--- config.mk ---
export PLATFORM = asap7
export DESIGN_NAME = debug_tx_arbiter
export DESIGN_NICKNAME = d
export VERILOG_FILES = /design/src/rtl/debug_tx_pkg.sv /design/src/rtl/debug_tx_arbiter_rr_pick.sv /design/src/rtl/debug_tx_arbiter.sv
export SDC_FILE = /design/constraint.sdc
export NUM_CORES = 1
export LEC_CHECK = 0
export BUFFER_PORTS_ARGS = -buffer_cell BUFx2_ASAP7_75t_R
export CORE_ASPECT_RATIO = 1.25
export CORE_MARGIN = 1
export CORE_UTILIZATION = 48
export CORNER = WC
export CTS_BUF_LIST = BUFx8_ASAP7_75t_R
export DETAILED_ROUTE_END_ITERATION = 12
export GPL_ROUTABILITY_DRIVEN = 1
export HOLD_SLACK_MARGIN = 10.0
export PLACE_DENSITY_LB_ADDON = 0.2
export SLEW_MARGIN = 20
export SYNTH_ARGS = -nofsm -noshare
export SYNTH_HDL_FRONTEND = slang
export SYNTH_HIERARCHICAL = 1
export SYNTH_MINIMUM_KEEP_SIZE = 0
export SYNTH_SLANG_ARGS = --single-unit
--- constraint.sdc ---
# times in ps, capacitances in fF
create_clock -name clk_in -period 580 [get_ports clk_in]
set_input_delay 58 -clock clk_in [delete_from_list [all_inputs] [get_ports clk_in]]
set_output_delay 58 -clock clk_in [all_outputs]
set_load 0.5 [all_outputs]
--- src/rtl/debug_tx_pkg.sv ---
// rtl/debug_tx_pkg.sv - state encoding, constants and helpers shared by the debug tx arbiter
package debug_tx_pkg;

    typedef enum logic [2:0] {
        IDLE      = 3'd0,
        ACCEPT    = 3'd1,
        START     = 3'd2,
        WAIT_BUSY = 3'd3,
        WAIT_DONE = 3'd4,
        FLUSH     = 3'd5
    } tx_arb_state_t;

    localparam logic [7:0] NEWLINE_BYTE = 8'h0A;

    function automatic logic [2:0] onehot_to_index(input logic [7:0] onehot);
        logic [2:0] idx;
        idx = '0;
        for (int i = 0; i < 8; i++) begin
            if (onehot[i]) begin
                idx = 3'(i);
            end
        end
        return idx;
    endfunction

endpackage

--- src/rtl/debug_tx_arbiter_rr_pick.sv ---
// rtl/debug_tx_arbiter_rr_pick.sv - combinational round-robin search starting at ptr
module rr_pick
    import debug_tx_pkg::*;
#(
    parameter int NUM_REQ = 3,
    parameter int IDX_W   = 2
) (
    input  logic [NUM_REQ-1:0] req,
    input  logic [IDX_W-1:0]   ptr,
    output logic [NUM_REQ-1:0] pick,
    output logic [IDX_W-1:0]   pick_idx
);

    int idx;

    always_comb begin
        pick = '0;
        idx  = 0;
        // Walk from the farthest offset to the nearest so the nearest hit wins.
        for (int k = NUM_REQ - 1; k >= 0; k--) begin
            idx = (int'(ptr) + k) % NUM_REQ;
            if (req[idx]) begin
                pick      = '0;
                pick[idx] = 1'b1;
            end
        end
        pick_idx = IDX_W'(onehot_to_index(8'(pick)));
    end

endmodule

--- src/rtl/debug_tx_arbiter.sv ---
// rtl/debug_tx_arbiter.sv - message-level round-robin sharing of the debug uart_tx
// Optional stall timeout with newline flush: DEBUG_TX_ARB_TIMEOUT_EN
module debug_tx_arbiter
    import debug_tx_pkg::*;
#(
    parameter int NUM_REQ          = 3,
    parameter int BUSY_WAIT_CYCLES = 3,
    parameter int TIMEOUT_TICKS    = 22000000
) (
    input  logic                 clk_in,
    input  logic                 reset,
    input  logic [NUM_REQ-1:0]   req_valid,
    input  logic [8*NUM_REQ-1:0] req_data,
    input  logic [NUM_REQ-1:0]   req_last,
    output logic [NUM_REQ-1:0]   req_ready,
    input  logic                 tx_busy,
    output logic                 tx_start,
    output logic [7:0]           tx_data,
    output logic [NUM_REQ-1:0]   grant,
    output logic                 grant_active,
    output logic                 timeout_pulse
);

    localparam int IDX_W = $clog2(NUM_REQ);
    localparam int BW_W  = $clog2(BUSY_WAIT_CYCLES + 1);

    tx_arb_state_t      state;
    logic [IDX_W-1:0]   ptr;
    logic [IDX_W-1:0]   g_idx;
    logic [IDX_W-1:0]   pick_idx;
    logic [NUM_REQ-1:0] pick;
    logic               last_flag;
    logic [BW_W-1:0]    busy_cnt;
    logic               g_valid;
    logic               to_hit;

    rr_pick #(
        .NUM_REQ(NUM_REQ),
        .IDX_W  (IDX_W)
    ) u_rr_pick (
        .req     (req_valid),
        .ptr     (ptr),
        .pick    (pick),
        .pick_idx(pick_idx)
    );

    assign g_valid      = |(req_valid & grant);
    assign req_ready    = (state == ACCEPT) ? grant : '0;
    assign tx_start     = (state == START) && !tx_busy;
    assign grant_active = |grant;

`ifdef DEBUG_TX_ARB_TIMEOUT_EN
    localparam int TO_W = ($clog2(TIMEOUT_TICKS) > 0) ? $clog2(TIMEOUT_TICKS) : 1;
    logic [TO_W-1:0] to_cnt;

    assign to_hit        = (state == ACCEPT) && !g_valid && (to_cnt == TO_W'(TIMEOUT_TICKS - 1));
    assign timeout_pulse = (state == FLUSH);

    always_ff @(posedge clk_in or negedge reset) begin
        if (!reset) begin
            to_cnt <= '0;
        end else if (state == ACCEPT && !g_valid && !to_hit) begin
            to_cnt <= to_cnt + 1'b1;
        end else begin
            to_cnt <= '0;
        end
    end
`else
    assign to_hit        = 1'b0;
    assign timeout_pulse = 1'b0;
`endif

    always_ff @(posedge clk_in or negedge reset) begin
        if (!reset) begin
            state     <= IDLE;
            grant     <= '0;
            g_idx     <= '0;
            ptr       <= '0;
            tx_data   <= '0;
            last_flag <= 1'b0;
            busy_cnt  <= '0;
        end else begin
            case (state)
                IDLE: begin
                    if (|req_valid) begin
                        grant <= pick;
                        g_idx <= pick_idx;
                        state <= ACCEPT;
                    end
                end
                ACCEPT: begin
                    if (g_valid) begin
                        tx_data   <= req_data[8*g_idx +: 8];
                        last_flag <= req_last[g_idx];
                        state     <= START;
                    end else if (to_hit) begin
                        state <= FLUSH;
                    end
                end
                // A frame still running from before reset keeps us here.
                START: begin
                    if (!tx_busy) begin
                        busy_cnt <= '0;
                        state    <= WAIT_BUSY;
                    end
                end
                WAIT_BUSY: begin
                    if (tx_busy || busy_cnt == BW_W'(BUSY_WAIT_CYCLES - 1)) begin
                        state <= WAIT_DONE;
                    end else begin
                        busy_cnt <= busy_cnt + 1'b1;
                    end
                end
                WAIT_DONE: begin
                    if (!tx_busy) begin
                        if (last_flag) begin
                            grant <= '0;
                            ptr   <= (g_idx == IDX_W'(NUM_REQ - 1)) ? '0 : g_idx + 1'b1;
                            state <= IDLE;
                        end else begin
                            state <= ACCEPT;
                        end
                    end
                end
`ifdef DEBUG_TX_ARB_TIMEOUT_EN
                FLUSH: begin
                    tx_data   <= NEWLINE_BYTE;
                    last_flag <= 1'b1;
                    state     <= START;
                end
`endif
                default: state <= IDLE;
            endcase
        end
    end

endmodule

==> results of run 1 <==
==> cells in the mapped netlist, drive strengths merged <==
library cell  instances
OAI21                 1
AOI21                 4
DFFASRHQN            21
AND4                  2
OR2                   1
AO21                 26
AO22                 12
NAND2                 6
AND2                 14
NOR2                  8
AND3                  8
INV                  26
BUF                  11
OR4                   1
AO222                 1
OR5                   1
TIELO                 1
OA21                 13
OR3                   5
AO211                 1
AO32                  1
TIEHI                 1
==> logic make-up (layout without fill, tap and decap cells) <==
family | count (synthesis) | in the layout
AND/OR/NAND/NOR | 46 | 46
buffers and inverters | 37 | 78
flip-flops | 21 | 21
AO/OA/AOI/OAI | 59 | 59
other | 2 | 22
==> registers in the layout, indices dropped and copies added, names as in the netlist <==
register,flops
state,3
g_idx,2
ptr,2
last_flag,1
grant,3
tx_data,8
busy_cnt,2
==> power by group through the flow <==
stage / clock (uW) / combinational [uW] / sequential [uW]
after global placement: 0 / 7.36 / 21.7
after CTS: 25.4 / 7.36 / 21.2
after floorplan: 0 / 3.62 / 21.7
after global routing: 26.4 / 7.82 / 21.2
final: 24.9 / 7.37 / 21.2
after detailed placement: 0 / 7.34 / 21.7
==> worst max-delay path: cells and delay by family (launching register included) <==
kind / cells / cell delay, ps
buf+inv: 2 / 61
flops: 1 / 147
simple gates: 2 / 103
==> per-layer routing <==
layer  track usage, %  share of wire, %  up-vias
M5              3.547               8.4        0
M1                  -                 -      654
M3              15.62                51      102
M4              2.729               8.4       40
M6                  0                 0        0
M2              14.05                32      918
M7                  0                 0        -
==> metrics by stage <==
step	hold WS, ps	power, uW	worst slack (ps)	instances	area [um^2]
floorplan	29.75	25.34	265.7	185	21.90
global placement	85.20	29.10	214.9	276	25.89
finish	12.46	53.56	147.0	280	26.48
CTS	15.51	54.01	144.2	280	26.48
detailed placement	87.80	29.09	210.4	276	25.89
global route	17.28	55.43	134.7	280	26.48
==> area by class of cell <==
cell class              instances  area share (%)
inverters                      26           4.846
clock buffers                   3           1.982
clock inverters                 1          0.2203
tie cells                      22           3.634
flip-flops and latches         21           30.07
well taps                      54           5.947
repair buffers                 48           13.22
multi-input cells             105           40.09
==> worst min path at each step <==
| stage | from | cells past startpoint | slack (ps) | end |
|---|---|---|---|---|
| 2_1_floorplan | reset | 0 | 30 | busy_cnt[0] |
| 3_3_place_gp | ptr[0] | 1 | 85 | ptr[0] |
| 3_5_place_dp | ptr[0] | 1 | 88 | ptr[0] |
| 4_1_cts | reset | 1 | 16 | tx_data[3] |
| 5_1_grt | reset | 1 | 17 | tx_data[3] |
| 6_report | reset | 1 | 12 | tx_data[3] |
==> flow_metrics.env, run 1 <==
export IMPL_status="finished, final reports clean"
export IMPL_intPower_uw=38.70
export IMPL_leakagePower_uw=0.3184
export IMPL_p_comb_share_pct=13.8
export IMPL_mostFrequentLayoutCells="48 x BUFx2, 26 x AO21x1, 21 x DFFASRHQNx1, 21 x TIEHIx1, 19 x INVx1"
export IMPL_synthTopCellsByArea="DFFASRHQNx1 38%, AO21x1 11%, AO22x1 7.5%"
export IMPL_fin_util_pct=61.71
export IMPL_htree_levels=1
export IMPL_critPathArrivalTime_ps=375
export IMPL_core_area_um2=42.91
export IMPL_finalCriticalPeriod_ps=433.0
export IMPL_route_m4_wl_um=36
export IMPL_overflow=0
export IMPL_hold_viol=0
export IMPL_synth_warnings=33
export IMPL_cts_setup_buffers=0
export IMPL_cts_sinks=21
export IMPL_nets=260
export IMPL_areaGrowthSynthToFinish_pct=25.94
export IMPL_grt_setup_unrepaired="false"
export IMPL_synthXorXnorAreaFrac_pct=0
export IMPL_setup_tns_ps=0
export IMPL_path_max_fanout=13
export IMPL_rrSetupSlack_ps=204
export IMPL_cp_endpoint="req_ready[2]"
export IMPL_ys_ff_latch=21
export IMPL_die_x_um=7.919
export IMPL_routed_wirelength_um=431
export IMPL_synth_top_area_share_pct=37.86
export IMPL_grt_pass1_vias=1662
export IMPL_syn_area_um2=21.02
export IMPL_slowest_stage="DFFASRHQNx1"
export IMPL_cts_tree="done"
export IMPL_cts_root_buf="BUFx8"
export IMPL_multiInputGateArea_um2=10.61
export IMPL_power_density_nw_per_um2=2023
export IMPL_first_pass_iters=2
export IMPL_maxSlewViolCount=0
export IMPL_ff_latch_area_um2=7.961
export IMPL_crit_type="flop to primary output"
export IMPL_drcViolationCount=0
export IMPL_synthCells=165
export IMPL_cts_buffer_depth=2
export IMPL_routedWlPerCell_um=1.539
export IMPL_yosys_area_share_adder_pct=0
export IMPL_worst_pin_slew_ps=147.8
export IMPL_io_pins=50
export IMPL_cts_resized=0
export IMPL_start_util_pct=49.00
export IMPL_setup_viol=0
export IMPL_vias_per_cell=6.121
export IMPL_p_sw_share_pct=27.15
export IMPL_worstPathCellList="INVx3 > AND3x4 > AND2x2 > BUFx2"
export IMPL_reg2reg_to="tx_data[6]"
export IMPL_drtAntennaViolNets=0
export IMPL_clock_latency_ps=64
export IMPL_wl_m3_um=218
export IMPL_rows=27
export IMPL_hold_buffers=0
export IMPL_grt_max_degree=22
export IMPL_timing_rr_start="g_idx[1]"
export IMPL_clkPwrFrac_pct=46.6
export IMPL_place_hpwl_um=347.1
export IMPL_via_count=1714
export IMPL_die_height_um=9.399
export IMPL_dr_first_iter_drc_count=56
export IMPL_seqPwrFrac_pct=39.7
export IMPL_final_common_cell="BUFx2"
export IMPL_die_area_um2=74.43
export IMPL_yosys_area_share_simple_pct=20.60
export IMPL_clkTransAtPathRegs_ps=23
export IMPL_num_antenna_cells=0
export IMPL_startpoint="state[0]"
export IMPL_maxCapViolCount=0
export IMPL_slew_headroom_pct=53.82
export IMPL_grt_pass1_wl_um=697
export IMPL_critPathCaptureType="primary output"
export IMPL_critPathRequiredTime_ps=522
export IMPL_drive_above_1_share_pct=40.71
export IMPL_ir_worst_vdd_uv=1532
export IMPL_fin_skew_ps=2.163
export IMPL_wl_m2_um=140
export IMPL_placement_io_buffers=48
export IMPL_cts_buffers=3
export IMPL_crit_path_start_kind="flop"
export IMPL_p_sw_uw=14.54
export IMPL_synth_comb_area_leader="compound AO/OA/AOI/OAI gates"
export IMPL_synth_avg_cell_area_um2=0.1274
export IMPL_slowest_delay_ps=147
export IMPL_grt_total_usage_pct=7.390
export IMPL_gp_congestion=0.5288
export IMPL_synth_compound_area_share_pct=29.89
export IMPL_nFillCells=263
export IMPL_synth_top_cell_by_area="DFFASRHQNx1"
export IMPL_fmax_ghz=2.309
export IMPL_synth_seq_area_share_pct=37.86
export IMPL_ys_types=28
export IMPL_hold_class="input port to asynchronous set/reset pin"
export IMPL_fin_crit_sh_pct=74.66
export IMPL_reg2reg_depth=4
(Power assumes the default switching activity.)
==> run 2, diff against run 1 <==
--- a/config.mk
+++ b/config.mk
@@ -5,6 +5,7 @@
 export SDC_FILE = /design/constraint.sdc
 export NUM_CORES = 1
 export LEC_CHECK = 0
+export ABC_AREA = 1
 export BUFFER_PORTS_ARGS = -buffer_cell BUFx2_ASAP7_75t_R
 export CORE_ASPECT_RATIO = 1.25
 export CORE_MARGIN = 1
==> constraint.sdc (replaced) <==
# times in ps, capacitances in fF
create_clock -name clk_in -period 410 [get_ports clk_in]
set_input_delay 41 -clock clk_in [delete_from_list [all_inputs] [get_ports clk_in]]
set_output_delay 41 -clock clk_in [all_outputs]
set_load 0.5 [all_outputs]
==> run 2 against run 1 <==
Sequential share of layout area is 4.0 points lower; clock power grew 39%; register-to-register slack worse by 180 ps; routed wire length up 5.3%; cell count is 13% higher; synthesized cell count increased by 15%; highest routed layer unchanged; total power grew to 6.7 times the previous value; clock-buffer cell count stayed put; global-route usage is 0.47 points lower.
==> flow_metrics.env, run 2 <==
export IMPL_die_height_um=10.02
export IMPL_syn_area_um2=24.68
export IMPL_yosys_area_share_adder_pct=0
export IMPL_fin_skew_ps=2.752
export IMPL_ir_worst_vdd_uv=2063
export IMPL_yosys_area_share_simple_pct=32.07
export IMPL_drive_above_1_share_pct=32.82
export IMPL_netlist_top_cells_count="31 x OAI21x1, 23 x AND3x1, 21 x DFFASRHQNx1, 20 x INVx1"
export IMPL_synth_top_area_share_pct=32.25
export IMPL_power_total_uw=359.2
export IMPL_path_common_cell="OAI21x1"
export IMPL_status="finished, final reports clean"
export IMPL_gp_congestion=0.5303
export IMPL_intPower_uw=194.9
export IMPL_hold_viol=0
export IMPL_fin_crit_sh_pct=95.32
export IMPL_dr_first_iter_drc_count=17
export IMPL_first_pass_iters=2
export IMPL_stdcell_area_um2=30.52
export IMPL_placement_setup_worst_slack_ps=11.82
export IMPL_cts_root_buf="BUFx8"
export IMPL_power_density_nw_per_um2=11770
export IMPL_synth_top_cell_by_area="DFFASRHQNx1"
export IMPL_grt_total_usage_pct=6.921
export IMPL_start_util_pct=49.47
export IMPL_routedWlPerCell_um=1.432
export IMPL_multiInputGateArea_um2=13.71
export IMPL_nets=293
export IMPL_slowest_delay_ps=99
export IMPL_placed_area_um2=29.80
export IMPL_synth_avg_cell_area_um2=0.1299
export IMPL_drtAntennaViolNets=0
export IMPL_crit_path_start_kind="flop"
export IMPL_synth_warnings=33
export IMPL_die_area_um2=84.29
export IMPL_synthXorXnorAreaFrac_pct=0.7088
export IMPL_core_area_um2=49.89
export IMPL_rows=29
export IMPL_cts_tree="done"
export IMPL_async_flop_share_pct=100.0
export IMPL_nFillCells=304
export IMPL_ys_types=33
export IMPL_fin_cells=317
export IMPL_mostFrequentLayoutCells="55 x BUFx2, 31 x OAI21x1, 23 x AND3x1"
export IMPL_drcViolationCount=0
export IMPL_crit_type="flop to flop"
export IMPL_leakagePower_uw=0.2906
export IMPL_grt_setup_unrepaired="false"
export IMPL_num_antenna_cells=0
export IMPL_largest_reg_flops=8
export IMPL_regMostFlops="tx_data"
export IMPL_cts_resized=0
export IMPL_setup_ws_ps=19.18
export IMPL_ys_ff_latch=21
export IMPL_worstPathCellList="INVx2 > XOR2x1 > OAI21x1 > OR2x2 > OAI21x1 > AND3x1 > AO21x1"
export IMPL_hold_class="input port to asynchronous set/reset pin"
export IMPL_placement_io_buffers=48
export IMPL_cts_buffers=3
export IMPL_synth_comb_area_leader="simple AND/OR/NAND/NOR gates"
export IMPL_synth_compound_area_share_pct=22.74
export IMPL_worst_pin_slew_ps=144.6
export IMPL_routed_wirelength_um=454
export IMPL_via_count=1802
export IMPL_htree_levels=1
export IMPL_die_x_um=8.414
export IMPL_clkTransAtPathRegs_ps=22
export IMPL_vias_per_cell=5.685
export IMPL_cts_sinks=21
export IMPL_cts_buffer_depth=2
export IMPL_path_max_fanout=4
export IMPL_critPathCaptureType="flop"
export IMPL_fmax_ghz=2.559
export IMPL_critPathRequiredTime_ps=447
export IMPL_cp_top_family="flip-flops"
export IMPL_io_pins=50
export IMPL_yosys_cell_count_top_type="OAI21x1"
export IMPL_maxCapViolCount=0
export IMPL_clkPwrFrac_pct=9.6
export IMPL_synthTopCellsByArea="DFFASRHQNx1 32%, OAI21x1 15%, AND3x1 8.2%"
export IMPL_cp_num_buf_inv=1
export IMPL_slowest_stage="DFFASRHQNx1"
export IMPL_setup_viol=0
export IMPL_reg_largest_list="tx_data x8, grant x3, state x3"
export IMPL_critPathArrivalTime_ps=428
export IMPL_grt_max_degree=22
export IMPL_maxSlewViolCount=0
export IMPL_synthCells=190
export IMPL_slew_headroom_pct=54.82
export IMPL_grt_pass1_wl_um=754
export IMPL_synth_top_flop_cell="DFFASRHQNx1"
export IMPL_placed_cells=311
export IMPL_p_sw_uw=164.0
export IMPL_synth_seq_area_share_pct=32.25
export IMPL_finalCriticalPeriod_ps=390.8
export IMPL_clock_latency_ps=64
export IMPL_ff_latch_area_um2=7.961
export IMPL_areaGrowthSynthToFinish_pct=23.63
export IMPL_final_common_cell="BUFx2"
export IMPL_place_hpwl_um=370.7
export IMPL_p_comb_share_pct=62.7
export IMPL_seqPwrFrac_pct=27.7
export IMPL_grt_pass1_vias=1799
export IMPL_overflow=0
export IMPL_p_sw_share_pct=45.67
## run 2: cell count changes in the layout (fill, tap and decap cells not counted), sizes merged, moves of 5 or more
cell   change
AND2       -8
AO22      -12
OA21      -12
OAI21     +30
AO21      -12
NAND3      +7
NAND2     +10
BUF        +8
NOR3       +5
AND3      +16
## run 2: power groups by stage
stage                     Clock, uW  Sequential [uW]  Combinational, uW
after floorplan                   0             98.0                202
after global placement            0              100                223
after detailed placement          0              101                224
after CTS                      35.3              100                225
after global routing           37.2              102                237
final                          34.6             99.5                225
## run 2: logic make-up after synthesis
| group | after synthesis |
|---|---|
| other cells | 2 |
| compound gates | 51 |
| xor+xnor | 1 |
| buf+inv | 40 |
| flops | 21 |
| simple gates | 75 |
## run 2: layout make-up
class | count | area share [%]
Clock buffer | 3 | 1.720
Clock inverter | 1 | 0.1433
Inverter | 29 | 4.921
Multi-Input combinational cell | 127 | 44.91
Sequential cell | 21 | 26.09
Tap cell | 58 | 5.542
Tie cell | 22 | 3.153
Timing Repair Buffer | 56 | 13.52
## run 2: final timing paths
check / start / to / slack, ps / cells after the start
hold reg to reg: tx_data[1] / tx_data[1] / 81 / 1
setup / recovery: ptr[0] / g_idx[0] / 19 / 7
max in group asynchronous: reset / tx_data[1] / 357 / 2
setup reg to reg: ptr[0] / g_idx[0] / 19 / 7
hold / removal: reset / tx_data[4] / 20 / 2
min in group clk_in: tx_busy / busy_cnt[1] / 31 / 3
## run 2: timing repair
item	4_1_cts	5_1_grt
hold endpoints to repair	21	0
setup endpoints to repair	0	1
setup buffers	0	1
hold buffers	1	0
## run 2: routing by layer
metal	part of all wire, %	up-vias	global-route usage [%]	routed length (um)
M1	-	737	-	-
M2	40	974	14.73	180
M3	47	72	13.68	212
M4	9.0	19	2.725	41
M5	4.2	0	2.769	19
M6	0	0	0	0
M7	0	-	0	0
## run 2: metrics by stage
step / util [%] / TNS (ps) / hold WS, ps
global placement: 59.73 / 0 / 72.22
CTS: 61.02 / 0 / 22.74
floorplan: - / -1.973 / 12.75
detailed placement: 59.73 / 0 / 72.07
finish: 61.16 / 0 / 19.60
global route: 61.16 / 0 / 24.85
